**src/rtl/rhythm_pkg.sv**
```systemverilog
// Shared types and constants for the rhythm note datapath.
// Holds state/level encodings, lane count and default spawn thresholds.
package rhythm_pkg;

    localparam int NUM_LANES = 4;

    typedef enum logic [1:0] {
        ST_IDLE = 2'd0,
        ST_RUN  = 2'd1,
        ST_DONE = 2'd2
    } state_t;

    typedef enum logic [1:0] {
        LVL_EASY   = 2'd0,
        LVL_NORM   = 2'd1,
        LVL_HARD   = 2'd2,
        LVL_EXPERT = 2'd3
    } level_t;

    localparam logic [3:0] THR_EASY_DEF   = 4'd4;
    localparam logic [3:0] THR_NORM_DEF   = 4'd8;
    localparam logic [3:0] THR_HARD_DEF   = 4'd12;
    localparam logic [3:0] THR_EXPERT_DEF = 4'd15;

    function automatic logic [NUM_LANES-1:0] lane_onehot(
        input logic [1:0] idx
    );
        lane_onehot = NUM_LANES'(1) << idx;
    endfunction

    function automatic logic cap_for_level(input level_t lvl);
        cap_for_level = (lvl == LVL_EASY) || (lvl == LVL_NORM);
    endfunction

endpackage

```
**src/rtl/note_lane_cap.sv**
```systemverilog
// Lane cap: optionally keeps only the two lowest set bits of a pattern.
// Purely combinational so chart/replay logic can share it.
module note_lane_cap
    import rhythm_pkg::*;
(
    input  logic [NUM_LANES-1:0] pattern,
    input  logic                 cap_en,
    output logic [NUM_LANES-1:0] lanes
);

    logic [NUM_LANES-1:0] low1;
    logic [NUM_LANES-1:0] rest;
    logic [NUM_LANES-1:0] low2;

    // x & -x isolates the lowest set bit
    always_comb begin
        low1 = pattern & (~pattern + NUM_LANES'(1));
        rest = pattern & ~low1;
        low2 = rest & (~rest + NUM_LANES'(1));
        if (cap_en) begin
            lanes = low1 | low2;
        end else begin
            lanes = pattern;
        end
    end

endmodule

```
**src/rtl/note_scheduler.sv**
```systemverilog
// Beat-driven note spawner: picks lanes from the LFSR word on each beat
// and offers them downstream through a one-entry valid/ready holding register.
module note_scheduler
    import rhythm_pkg::*;
#(
    parameter int         SONG_BEATS = 256,
    parameter int         BEAT_CW    = 9,
    parameter logic [3:0] THR_EASY   = THR_EASY_DEF,
    parameter logic [3:0] THR_NORM   = THR_NORM_DEF,
    parameter logic [3:0] THR_HARD   = THR_HARD_DEF,
    parameter logic [3:0] THR_EXPERT = THR_EXPERT_DEF
) (
    input  logic                 i_Clk,
    input  logic                 i_Rst,
    input  logic                 i_Start,
    input  logic                 i_Stop,
    input  logic                 i_Beat,
    input  logic [1:0]           i_Level,
    input  logic [7:0]           i_Rand,
    input  logic                 i_Ready,
    output logic                 o_Valid,
    output logic [3:0]           o_Lanes,
    output logic                 o_Busy,
    output logic                 o_Done,
    output logic [BEAT_CW-1:0]   o_BeatCnt,
    output logic [7:0]           o_Drop
);

    state_t state_q;
    state_t state_d;
    level_t level_q;

    logic       start_go;
    logic       beat_go;
    logic       last_beat;
    logic       xfer;
    logic       spawn;
    logic [3:0] thr;
    logic [3:0] raw_pat;
    logic [3:0] note_lanes;

    // Start is only honoured from IDLE/DONE and never alongside a stop
    assign start_go  = i_Start && !i_Stop && (state_q != ST_RUN);
    assign beat_go   = i_Beat && !i_Stop && (state_q == ST_RUN);
    assign last_beat = (o_BeatCnt == BEAT_CW'(SONG_BEATS - 1));
    assign xfer      = o_Valid && i_Ready;

    always_ff @(posedge i_Clk or negedge i_Rst) begin
        if (!i_Rst) begin
            state_q <= ST_IDLE;
        end else begin
            state_q <= state_d;
        end
    end

    always_comb begin
        state_d = state_q;
        if (i_Stop) begin
            state_d = ST_IDLE;
        end else begin
            unique case (state_q)
                ST_IDLE: if (i_Start) state_d = ST_RUN;
                ST_RUN:  if (i_Beat && last_beat) state_d = ST_DONE;
                ST_DONE: if (i_Start) state_d = ST_RUN;
                default: state_d = ST_IDLE;
            endcase
        end
    end

    always_comb begin
        o_Busy = (state_q == ST_RUN);
        o_Done = (state_q == ST_DONE);
    end

    always_ff @(posedge i_Clk or negedge i_Rst) begin
        if (!i_Rst) begin
            level_q <= LVL_EASY;
        end else if (start_go) begin
            level_q <= level_t'(i_Level);
        end
    end

    always_comb begin
        thr = THR_EASY;
        unique case (level_q)
            LVL_EASY:   thr = THR_EASY;
            LVL_NORM:   thr = THR_NORM;
            LVL_HARD:   thr = THR_HARD;
            LVL_EXPERT: thr = THR_EXPERT;
            default:    thr = THR_EASY;
        endcase
    end

    // A zero pattern would be an empty note, so fall back to a rotating lane
    always_comb begin
        if (i_Rand[7:4] == 4'd0) begin
            raw_pat = lane_onehot(o_BeatCnt[1:0]);
        end else begin
            raw_pat = i_Rand[7:4];
        end
    end

    note_lane_cap u_cap (
        .pattern (raw_pat),
        .cap_en  (cap_for_level(level_q)),
        .lanes   (note_lanes)
    );

    assign spawn = beat_go && (i_Rand[3:0] < thr);

    always_ff @(posedge i_Clk or negedge i_Rst) begin
        if (!i_Rst) begin
            o_BeatCnt <= '0;
        end else if (start_go) begin
            o_BeatCnt <= '0;
        end else if (beat_go) begin
            o_BeatCnt <= o_BeatCnt + BEAT_CW'(1);
        end
    end

    always_ff @(posedge i_Clk or negedge i_Rst) begin
        if (!i_Rst) begin
            o_Valid <= 1'b0;
            o_Lanes <= '0;
        end else if (i_Stop || start_go) begin
            o_Valid <= 1'b0;
            o_Lanes <= '0;
        end else if (spawn && (!o_Valid || xfer)) begin
            o_Valid <= 1'b1;
            o_Lanes <= note_lanes;
        end else if (xfer) begin
            o_Valid <= 1'b0;
        end
    end

    // Held note wins over a new spawn; the loser is counted
    always_ff @(posedge i_Clk or negedge i_Rst) begin
        if (!i_Rst) begin
            o_Drop <= '0;
        end else if (start_go) begin
            o_Drop <= '0;
        end else if (spawn && o_Valid && !xfer && (o_Drop != 8'hFF)) begin
            o_Drop <= o_Drop + 8'd1;
        end
    end

endmodule

```
**config.mk**
```make
export PLATFORM = ihp-sg13g2
export DESIGN_NAME = note_scheduler
export DESIGN_NICKNAME = d
export VERILOG_FILES = /design/src/rtl/rhythm_pkg.sv /design/src/rtl/note_lane_cap.sv /design/src/rtl/note_scheduler.sv
export SDC_FILE = /design/constraint.sdc
export NUM_CORES = 1
export LEC_CHECK = 0
export ABC_AREA = 1
export BUFFER_PORTS_ARGS = -buffer_cell sg13g2_buf_2
export CAP_MARGIN = 30
export CORE_UTILIZATION = 57
export CTS_CLUSTER_DIAMETER = 100
export DETAILED_ROUTE_END_ITERATION = 6
export PLACE_DENSITY = 0.9
export SETUP_SLACK_MARGIN = 0.1
export SLEW_MARGIN = 10
export SYNTH_ARGS = -nofsm -noshare
export SYNTH_HDL_FRONTEND = slang
export SYNTH_SLANG_ARGS = --single-unit
```
**constraint.sdc**
```tcl
create_clock -name i_Clk -period 2.95 [get_ports i_Clk]
set_input_delay 0.295 -clock i_Clk [delete_from_list [all_inputs] [get_ports i_Clk]]
set_output_delay 0.295 -clock i_Clk [all_outputs]
set_load 0.01 [all_outputs]
```
==> flow_summary_export.csv, run 1 <==
group,metric,value,unit
outcome,status,"finished, final reports clean",
placed_design,dp_hpwl,3830,um
placed_design,port_buffers,39,
sta,finClkSkew,0.0101,ns
sta,final.period_utilization,0.455,
pwr,p_per_area,232,nW/um2
drt,drt_iter0_drc,87,
synthesis,synth_nets,202,
worst_setup_path,r2r_end,"o_Drop[5]$_DFFE_PN0P_",
sta,fmax,0.745,GHz
final_layout,fin_cells,236,
drt,wl_metal3,1900,um
hold_path,hold-path-cell-count,3,
synthesis,synth-xor-area-share,0.0112,
die,rows,17,
clock_network,cts_inserted_buffers,5,
global_routing,overflow,0,
sta,slew_headroom,0.902,
synthesis,yosysWarnings,1,
synthesis,synthDistinctLibCells,21,
placed_design,place_congestion,0.509,
pwr,ir_drop,0.00206,V
die,die_x,102,um
synthesis,synth_comb_area_leader,"simple AND/OR/NAND/NOR gates",
drt,wl_per_cell,20.0,um
clock_network,cts_sinks,26,
global_routing,grt_pass1_wl,7710,um
worst_setup_path,critPathLaunchType,"register",
sta,hold_viol_final,0,
drt,ant_nets,0,
die,core,4290,um2
synthesis,netlist_area,2580,um2
pwr,swShare,0.185,
sta,grt_setup_unrepaired,"false",
worst_setup_path,reg2reg_from,"o_Drop[0]$_DFFE_PN0P_",
synthesis,syn_area_per_cell,13.9,um2
drt,vias,1327,
sta,finalSetupViolations,0,
die,dieArea,10500,um2
worst_setup_path,cp_max_fo,8,
global_routing,grt_start_max_net_pins,9,
hold_path,holdPathEnd,"level_q[1]$_DFFE_PN0P_",
die,taps,0,
synthesis,synth_mux_area_frac,0,
global_routing,grtUsageTotal,0.0652,
final_layout,layout.nets,252,
sta,drv_fanout,0,
sta,worstMarginPinSlew,0.247,ns
die,die_y,102,um
drt,drc,0,
hold_path,min-delay-start,"i_Level[1]",
sta,finalSetupTns,0,ns
worst_setup_path,crit_required,3.04,ns
pwr,power_frac_clock,0.151,
synthesis,seq_area_frac_synth,0.493,
synthesis,yosys.area_share.simple,0.369,
worst_setup_path,r2r_setup_slack,1.61,ns
die,io_pins,40,
clock_network,clk_latency,0.20,ns
pwr,seq_power_share,0.733,
clock_network,cts_setup_buffers,0,
final_layout,diodes,0,
synthesis,syn_inst,186,
global_routing,grt_pass1_vias,1310,
synthesis,synth-compound-area-share,0.0562,
worst_setup_path,arrival,1.44,ns
sta,min_period,1.34,ns
drt,viasPerCell,5.62,
pwr,p_sw,130,uW
clock_network,holdBufCountCts,0,
worst_setup_path,path_class,"reg2reg",
clock_network,clk_pin_slew,0.07,ns
clock_network,cts_tree,"built",
pwr,power.internal,572,uW
pwr,leakagePower,88.2,nW
synthesis,ys_ff_latch,26,
pwr,p_comb_frac,0.116,
global_routing,grt_antenna_before_repair,0,
final_layout,nFillCells,239,
worst_setup_path,ff2ff_path_depth,7,
drt,dr_wl_metal4,161,um
final_layout,drive_above_1_share,0.229,
drt,dr.pass1.iters,4,
clock_network,cts_root_buf,"buf_2",
worst_setup_path,end_kind,"register",
final_layout,area_growth,17.0,%
sta,maxSlewViolCount,0,
drt,drt-total-wl,4720,um
placed_design,numPlacedInstances,229,
clock_network,htreeDepth,2,
die,initial_utilization,0.603,
clock_network,clock_path_buffers,2,
clock_network,cts_resized,0,
run,drv_cap,0,
drt,drt-metal2-wl,2640,um
hold_path,hp-class,"in2reg",
[cells by family after synthesis]
logic type,Yosys count
simple gates,111
compound gates,15
xor+xnor,2
buf+inv,32
flops,26
[flip-flops by register name, indices dropped and copies added (netlist names)]
name / cells
state_q: 2
o_BeatCnt: 9
o_Lanes: 4
level_q: 2
o_Valid: 1
o_Drop: 8
[area by class of cell]
type / count / area, um2 / share of cell area
Clock inverter: 2 / 10.9 / 0.00360
Multi-Input combinational cell: 128 / 1130 / 0.373
Timing Repair Buffer: 45 / 397 / 0.131
Sequential cell: 26 / 1270 / 0.421
Clock buffer: 5 / 45.4 / 0.0150
Inverter: 30 / 169 / 0.0558
[cells in the mapped netlist]
library cell | number | share of area
a21o_1 | 1 | 0.0049
a21oi_1 | 6 | 0.021
a221oi_1 | 1 | 0.0056
and2_1 | 2 | 0.0070
buf_1 | 2 | 0.0056
dfrbpq_1 | 26 | 0.49
inv_1 | 29 | 0.061
inv_4 | 1 | 0.0042
nand2_1 | 31 | 0.087
nand2_2 | 4 | 0.017
nand2b_1 | 6 | 0.021
nand3_1 | 16 | 0.056
nand4_1 | 6 | 0.025
nor2_1 | 23 | 0.065
nor2_2 | 2 | 0.0084
nor2b_1 | 4 | 0.014
nor3_1 | 14 | 0.049
nor3_2 | 3 | 0.019
o21ai_1 | 7 | 0.025
xnor2_1 | 1 | 0.0056
xor2_1 | 1 | 0.0056
[worst max path at each step]
| stage | startpoint | to | cells after the start |
|---|---|---|---|
| 2_1_floorplan | i_Stop | o_Drop[3]$_DFFE_PN0P_ | 9 |
| 3_3_place_gp | i_Stop | o_Drop[4]$_DFFE_PN0P_ | 10 |
| 3_5_place_dp | i_Stop | o_Drop[6]$_DFFE_PN0P_ | 10 |
| 4_1_cts | state_q[0]$_DFFE_PN0P_ | o_Drop[5]$_DFFE_PN0P_ | 10 |
| 5_1_grt | o_Drop[0]$_DFFE_PN0P_ | o_Drop[6]$_DFFE_PN0P_ | 7 |
| 6_report | o_Drop[0]$_DFFE_PN0P_ | o_Drop[5]$_DFFE_PN0P_ | 7 |
[stage by stage]
| step | util | power, mW | setup slack (ns) | cell area (um2) | hold slack (ns) |
|---|---|---|---|---|---|
| 6_report | 0.705 | 0.702 | 1.61 | 3020 | 0.260 |
| 5_1_grt | 0.705 | 0.728 | 1.41 | 3020 | 0.237 |
| 4_1_cts | 0.705 | 0.707 | 1.64 | 3020 | 0.252 |
| 3_5_place_dp | 0.692 | 0.606 | 1.56 | 2970 | 0.289 |
| 3_3_place_gp | 0.692 | 0.604 | 1.63 | 2970 | 0.285 |
| 2_1_floorplan | - | 0.568 | 1.81 | 2580 | 0.290 |
[power groups by stage]
stage / Sequential [mW] / Combinational [mW] / Clock [mW]
floorplan: 0.525 / 0.0431 / 0
global placement: 0.524 / 0.0797 / 0
detailed placement: 0.525 / 0.0816 / 0
CTS: 0.514 / 0.0820 / 0.111
global route: 0.515 / 0.0915 / 0.121
finish: 0.514 / 0.0815 / 0.106
[layer usage]
layer,track usage,share of wire,vias up
Metal2,0.175,0.56,577
Metal1,-,-,717
Metal5,0,0.0053,-
Metal4,0,0.034,2
Metal3,0.0966,0.40,31
[critical path, cell delays in order, from the launching register on]
cell,delay [ns]
dfrbpq_1,0.26
nand3_1,0.18
nor3_2,0.18
nand4_1,0.26
nand2_2,0.16
nand2_2,0.10
nand2_1,0.05
nand2_1,0.04
[placed cells by master (no fill, tap or decap)]
master,synthesis,layout
a21o_1,1,1
a21oi_1,6,6
a221oi_1,1,1
and2_1,2,2
buf_1,2,6
buf_2,0,44
dfrbpq_1,26,26
inv_1,29,31
inv_4,1,1
nand2_1,31,31
nand2_2,4,4
nand2b_1,6,6
nand3_1,16,16
nand4_1,6,6
nor2_1,23,23
nor2_2,2,2
nor2b_1,4,4
nor3_1,14,14
nor3_2,3,3
o21ai_1,7,7
xnor2_1,1,1
xor2_1,1,1
Note: power is estimated with default switching activity, not from simulation.
==> run 2: changes to the inputs <==
--- a/config.mk
+++ b/config.mk
@@ -8,10 +8,10 @@
 export ABC_AREA = 1
 export BUFFER_PORTS_ARGS = -buffer_cell sg13g2_buf_2
 export CAP_MARGIN = 30
-export CORE_UTILIZATION = 57
+export CORE_UTILIZATION = 53
 export CTS_CLUSTER_DIAMETER = 100
 export DETAILED_ROUTE_END_ITERATION = 6
-export PLACE_DENSITY = 0.9
+export PLACE_DENSITY = 0.85
 export SETUP_SLACK_MARGIN = 0.1
 export SLEW_MARGIN = 10
 export SYNTH_ARGS = -nofsm -noshare
==> constraint.sdc (replaced) <==
create_clock -name i_Clk -period 1.4 [get_ports i_Clk]
set_input_delay 0.14 -clock i_Clk [delete_from_list [all_inputs] [get_ports i_Clk]]
set_output_delay 0.14 -clock i_Clk [all_outputs]
set_load 0.01 [all_outputs]
==> run 2 against run 1 <==
Sequential power up 110%; die area up 4.9%; worst hold slack worse by 0.17 ns; count of clock-buffer cells in the layout unchanged; register-to-register slack worse by 1.5 ns; sequential share of layout area down 0.98 points; core utilization down 4.4 points; critical path depth up 3; via count up 2.1%; critical endpoint is now o_Drop[1]$_DFFE_PN0P_.
==> flow_summary_export.csv, run 2 (synthesized netlist as in run 1, its figures left out) <==
group,metric,value,unit
global_routing,grt_antenna_before_repair,0,
global_routing,grt_pass1_vias,1335,
final_layout,nFillCells,245,
die,dieArea,11000,um2
global_routing,grt_start_max_net_pins,9,
sta,finalSetupTns,0,ns
die,core,4700,um2
clock_network,clk_pin_slew,0.08,ns
clock_network,holdBufCountCts,0,
worst_setup_path,crit_required,1.49,ns
sta,worstMarginPinSlew,0.234,ns
final_layout,seq_area,1280,um2
final_layout,final_common_cell,"buf_2",
drt,ant_nets,0,
drt,wl_per_cell,19.8,um
sta,slew_headroom,0.907,
final_layout,reg_top3,"o_BeatCnt: 9 flops, o_Drop: 8 flops, o_Lanes: 4 flops",
worst_setup_path,end_kind,"register",
placed_design,numPlacedInstances,229,
pwr,ir_drop,0.00444,V
sta,min_period,1.26,ns
worst_setup_path,arrival,1.35,ns
global_routing,grt_util_metal2,0.171,
clock_network,cts_inserted_buffers,5,
worst_setup_path,r2r_setup_slack,0.14,ns
global_routing,grtUsageTotal,0.0639,
drt,drt-total-wl,4890,um
sta,maxSlewViolCount,0,
sta,final.period_utilization,0.901,
pwr,leakagePower,114,nW
clock_network,clock_path_buffers,2,
global_routing,gr-max-usage-layer,"Metal2",
sta,fmax,0.792,GHz
die,io_pins,40,
placed_design,dp_hpwl,3770,um
worst_setup_path,path_class,"reg2reg",
pwr,p_per_area,479,nW/um2
worst_setup_path,cp_max_fo,8,
sta,grt_setup_unrepaired,"false",
global_routing,grt_util_metal4,0,
final_layout,fin_cells,247,
drt,viasPerCell,5.49,
final_layout,regMostFlops,"o_BeatCnt",
placed_design,place_congestion,0.480,
drt,vias,1355,
final_layout,diodes,0,
clock_network,htreeDepth,2,
run,drv_cap,0,
final_layout,drive_above_1_share,0.231,
final_layout,layout_common_cells,"buf_2, inv_1, nand2_1",
global_routing,grt_pass1_wl,7750,um
global_routing,overflow,0,
clock_network,cts_sinks,26,
clock_network,clk_latency,0.21,ns
clock_network,cts_root_buf,"buf_2",
die,die_x,105,um
final_layout,layout.nets,263,
global_routing,metal3_usage,0.0945,
drt,drt_iter0_drc,73,
drt,drc,0,
sta,hold_viol_final,0,
sta,finClkSkew,0.00951,ns
final_layout,largest_reg_flops,9,
die,initial_utilization,0.549,
die,die_y,105,um
sta,drv_fanout,0,
sta,finalSetupViolations,0,
clock_network,cts_tree,"built",
worst_setup_path,critPathLaunchType,"register",
outcome,status,"finished, final reports clean",
die,rows,18,
hold_path,hp-class,"in2reg",
drt,dr.pass1.iters,4,
final_layout,area_growth,20.3,%
final_layout,multi_input_area,1130,um2
die,taps,0,
placed_design,port_buffers,39,
run 2: cell types whose count changed in the layout (fill, tap and decap cells not counted), sizes merged:
cell,previous run,this run
buf,50,61
run 2: timing repair:
item / CTS / global route
setup buffers: 0 / 11
resized for setup: 0 / 3
setup endpoints to repair: 0 / 12
run 2: report_power, final:
group | switching (mW) | internal, mW | total [mW]
Sequential | 0.0252 | 1.06 | 1.08
Combinational | 0.102 | 0.0747 | 0.176
Clock | 0.152 | 0.0763 | 0.229
run 2: metal layers:
metal | routed length (um) | part of all wire
Metal2 | 2950 | 0.60
Metal3 | 1880 | 0.38
Metal4 | 60 | 0.012
Metal5 | 0 | 0
run 2: area by class of cell:
cell class | count | area share
Sequential cell | 26 | 0.412
Multi-Input combinational cell | 128 | 0.363
Timing Repair Buffer | 56 | 0.154
Inverter | 30 | 0.0543
Clock buffer | 5 | 0.0146
Clock inverter | 2 | 0.00350
run 2: worst paths after layout:
| path | start | depth (start not counted) | end |
|---|---|---|---|
| setup / recovery | state_q[0]$_DFFE_PN0P_ | 10 | o_Drop[1]$_DFFE_PN0P_ |
| min in group asynchronous | i_Rst | 1 | o_BeatCnt[4]$_DFFE_PN0P_ |
| hold reg to reg | o_Lanes[2]$_DFFE_PN0P_ | 2 | o_Lanes[2]$_DFFE_PN0P_ |
| setup reg to reg | state_q[0]$_DFFE_PN0P_ | 10 | o_Drop[1]$_DFFE_PN0P_ |
| hold / removal | i_Level[1] | 3 | level_q[1]$_DFFE_PN0P_ |
| max in group asynchronous | i_Rst | 2 | o_Drop[2]$_DFFE_PN0P_ |
run 2: worst max-delay path, stage by stage (launching register included):
cell	delay, ns
dfrbpq_2	0.22
inv_4	0.03
nor2_2	0.07
nand2_2	0.07
nor2_2	0.13
nand2_2	0.09
nor3_2	0.17
nand2_2	0.15
buf_1	0.11
nand3_1	0.05
nand2_1	0.05
run 2: metrics by stage:
step                cell area (um2)  total power, mW  utilization  hold WS [ns]  worst slack, ns
global route                   3110             1.55        0.661        0.0751           0.0498
floorplan                      2580             1.20            -         0.237            0.288
finish                         3110             1.49        0.661        0.0923            0.138
CTS                            3020             1.49        0.643        0.0828            0.104
global placement               2970             1.27        0.631         0.285            0.177
detailed placement             2970             1.28        0.631         0.285            0.130
==> run 3: changes to the inputs <==
--- a/config.mk
+++ b/config.mk
@@ -8,10 +8,13 @@
 export ABC_AREA = 1
 export BUFFER_PORTS_ARGS = -buffer_cell sg13g2_buf_2
 export CAP_MARGIN = 30
-export CORE_UTILIZATION = 53
+export CELL_PAD_IN_SITES_DETAIL_PLACEMENT = 0
+export CELL_PAD_IN_SITES_GLOBAL_PLACEMENT = 1
+export CORE_ASPECT_RATIO = 1.2
+export CORE_UTILIZATION = 40
 export CTS_CLUSTER_DIAMETER = 100
 export DETAILED_ROUTE_END_ITERATION = 6
-export PLACE_DENSITY = 0.85
+export PLACE_DENSITY = 0.84
 export SETUP_SLACK_MARGIN = 0.1
 export SLEW_MARGIN = 10
 export SYNTH_ARGS = -nofsm -noshare
==> run 3 against run 2 <==
Critical path depth unchanged; final area up 2.1%; non-clock buffer count up 3; critical path type unchanged; combinational power about the same; clock power up 30%; sequential cell count unchanged; power up 5.2%; worst hold slack better by 0.027 ns; first-iteration DRC count down 25%; sequential share of layout area down 1.0 points; via count down 2.7%.
==> flow_summary_export.csv, run 3 (synthesized netlist as in run 1, its figures left out) <==
group,metric,value,unit
outcome,status,"finished, final reports clean",
pwr,p_comb_frac,0.112,
clock_network,clock_path_buffers,2,
drt,wl_metal3,2070,um
die,core,6070,um2
clock_network,cts_root_buf,"buf_4",
drt,drt-total-wl,5100,um
sta,final.period_utilization,0.867,
drt,dr_wl_metal4,42,um
clock_network,cts_sinks,26,
drt,wl_per_cell,20.4,um
die,initial_utilization,0.426,
sta,drv_fanout,0,
clock_network,htreeDepth,2,
die,io_pins,40,
pwr,p_sw,289,uW
drt,dr.pass1.iters,4,
clock_network,cts_inserted_buffers,5,
final_layout,regMostFlops,"o_BeatCnt",
pwr,power_frac_clock,0.190,
final_layout,final_common_cell,"buf_2",
final_layout,reg_top3,"o_BeatCnt: 9 flops, o_Drop: 8 flops, o_Lanes: 4 flops",
sta,finClkSkew,0.00587,ns
hold_path,hp-class,"in2reg",
sta,slew_headroom,0.888,
drt,viasPerCell,5.28,
clock_network,cts_tree,"built",
worst_setup_path,arrival,1.29,ns
clock_network,clk_pin_slew,0.05,ns
pwr,power.internal,1.27,mW
sta,grt_setup_unrepaired,"false",
worst_setup_path,end_kind,"register",
worst_setup_path,crit_required,1.48,ns
final_layout,drive_above_1_share,0.232,
sta,hold_viol_final,0,
pwr,ir_drop,0.00307,V
final_layout,final_util,0.523,
sta,maxSlewViolCount,0,
final_layout,largest_reg_flops,9,
pwr,swShare,0.185,
placed_design,port_buffers,39,
pwr,seq_power_share,0.697,
drt,drt-metal2-wl,2980,um
sta,min_period,1.21,ns
sta,finalSetupTns,0,ns
die,dieArea,13300,um2
worst_setup_path,path_class,"reg2reg",
global_routing,grt_pass1_wl,7940,um
drt,drt_iter0_drc,55,
global_routing,grt_pass1_vias,1318,
drt,drc,0,
placed_design,dp_hpwl,4030,um
die,die_x,108,um
drt,vias,1319,
clock_network,clk_latency,0.19,ns
run,drv_cap,0,
global_routing,overflow,0,
placed_design,place_congestion,0.501,
pwr,leakagePower,187,nW
drt,ant_nets,0,
die,taps,0,
pwr,p_per_area,493,nW/um2
die,die_y,123,um
worst_setup_path,cp_max_fo,6,
worst_setup_path,r2r_setup_slack,0.19,ns
worst_setup_path,critPathLaunchType,"register",
final_layout,area_growth,22.8,%
final_layout,layout_common_cells,"buf_2, inv_1, nand2_1",
final_layout,layout.nets,266,
global_routing,grtUsageTotal,0.0528,
die,rows,22,
sta,worstMarginPinSlew,0.281,ns
sta,finalSetupViolations,0,
sta,fmax,0.823,GHz
final_layout,diodes,0,
global_routing,grt_antenna_before_repair,0,
global_routing,grt_start_max_net_pins,9,
[run 3: worst paths after layout]
path	from	end	depth (start not counted)
setup / recovery	state_q[0]$_DFFE_PN0P_	o_Drop[4]$_DFFE_PN0P_	10
min in group asynchronous	i_Rst	o_Drop[4]$_DFFE_PN0P_	1
hold / removal	i_Level[0]	level_q[0]$_DFFE_PN0P_	3
hold reg to reg	o_Lanes[3]$_DFFE_PN0P_	o_Lanes[3]$_DFFE_PN0P_	2
max in group asynchronous	i_Rst	o_BeatCnt[3]$_DFFE_PN0P_	2
setup reg to reg	state_q[0]$_DFFE_PN0P_	o_Drop[4]$_DFFE_PN0P_	10
[run 3: power by group through the flow]
stage	Combinational, mW	Sequential [mW]	Clock (mW)
after floorplan	0.0909	1.11	0
after global placement	0.174	1.10	0
after detailed placement	0.175	1.11	0
after CTS	0.175	1.09	0.302
after global routing	0.198	1.09	0.325
final	0.176	1.09	0.297
[run 3: area by class of cell]
class	count	area [um2]
Sequential cell	26	1270
Timing Repair Buffer	59	506
Fill cell	389	2890
Inverter	30	169
Clock inverter	2	10.9
Multi-Input combinational cell	128	1140
Clock buffer	5	72.6
[run 3: through the flow]
stage	std cells	setup WS (ns)	area, um2	hold WS [ns]	power [mW]
after floorplan	186	0.288	2580	0.237	1.20
after global placement	233	0.180	3000	0.287	1.28
after detailed placement	233	0.131	3000	0.283	1.28
after CTS	240	0.120	3080	0.110	1.57
after global routing	250	0.0852	3170	0.113	1.62
final	250	0.186	3170	0.119	1.56
[run 3: metal layers]
metal | up-vias | share of wire | global-route usage
Metal2 | 563 | 0.59 | 0.144
Metal3 | 9 | 0.41 | 0.0762
Metal4 | 0 | 0.0082 | 0
Metal1 | 747 | - | -
Metal5 | - | 0 | 0
[run 3: what timing repair did]
item	CTS	global route
gates resized for setup	0	3
endpoints found under the setup margin	0	11
hold buffers	0	0
setup buffers	0	10
hold endpoints to repair	0	0
[run 3: worst max-delay path, cell delays in order (launching register included)]
cell	delay, ns
dfrbpq_1	0.21
inv_4	0.04
nor2_2	0.10
nand2_2	0.08
nor2_2	0.12
nand2_2	0.08
nor3_2	0.14
nand2_2	0.13
buf_4	0.11
nand3_1	0.04
nand2_1	0.05
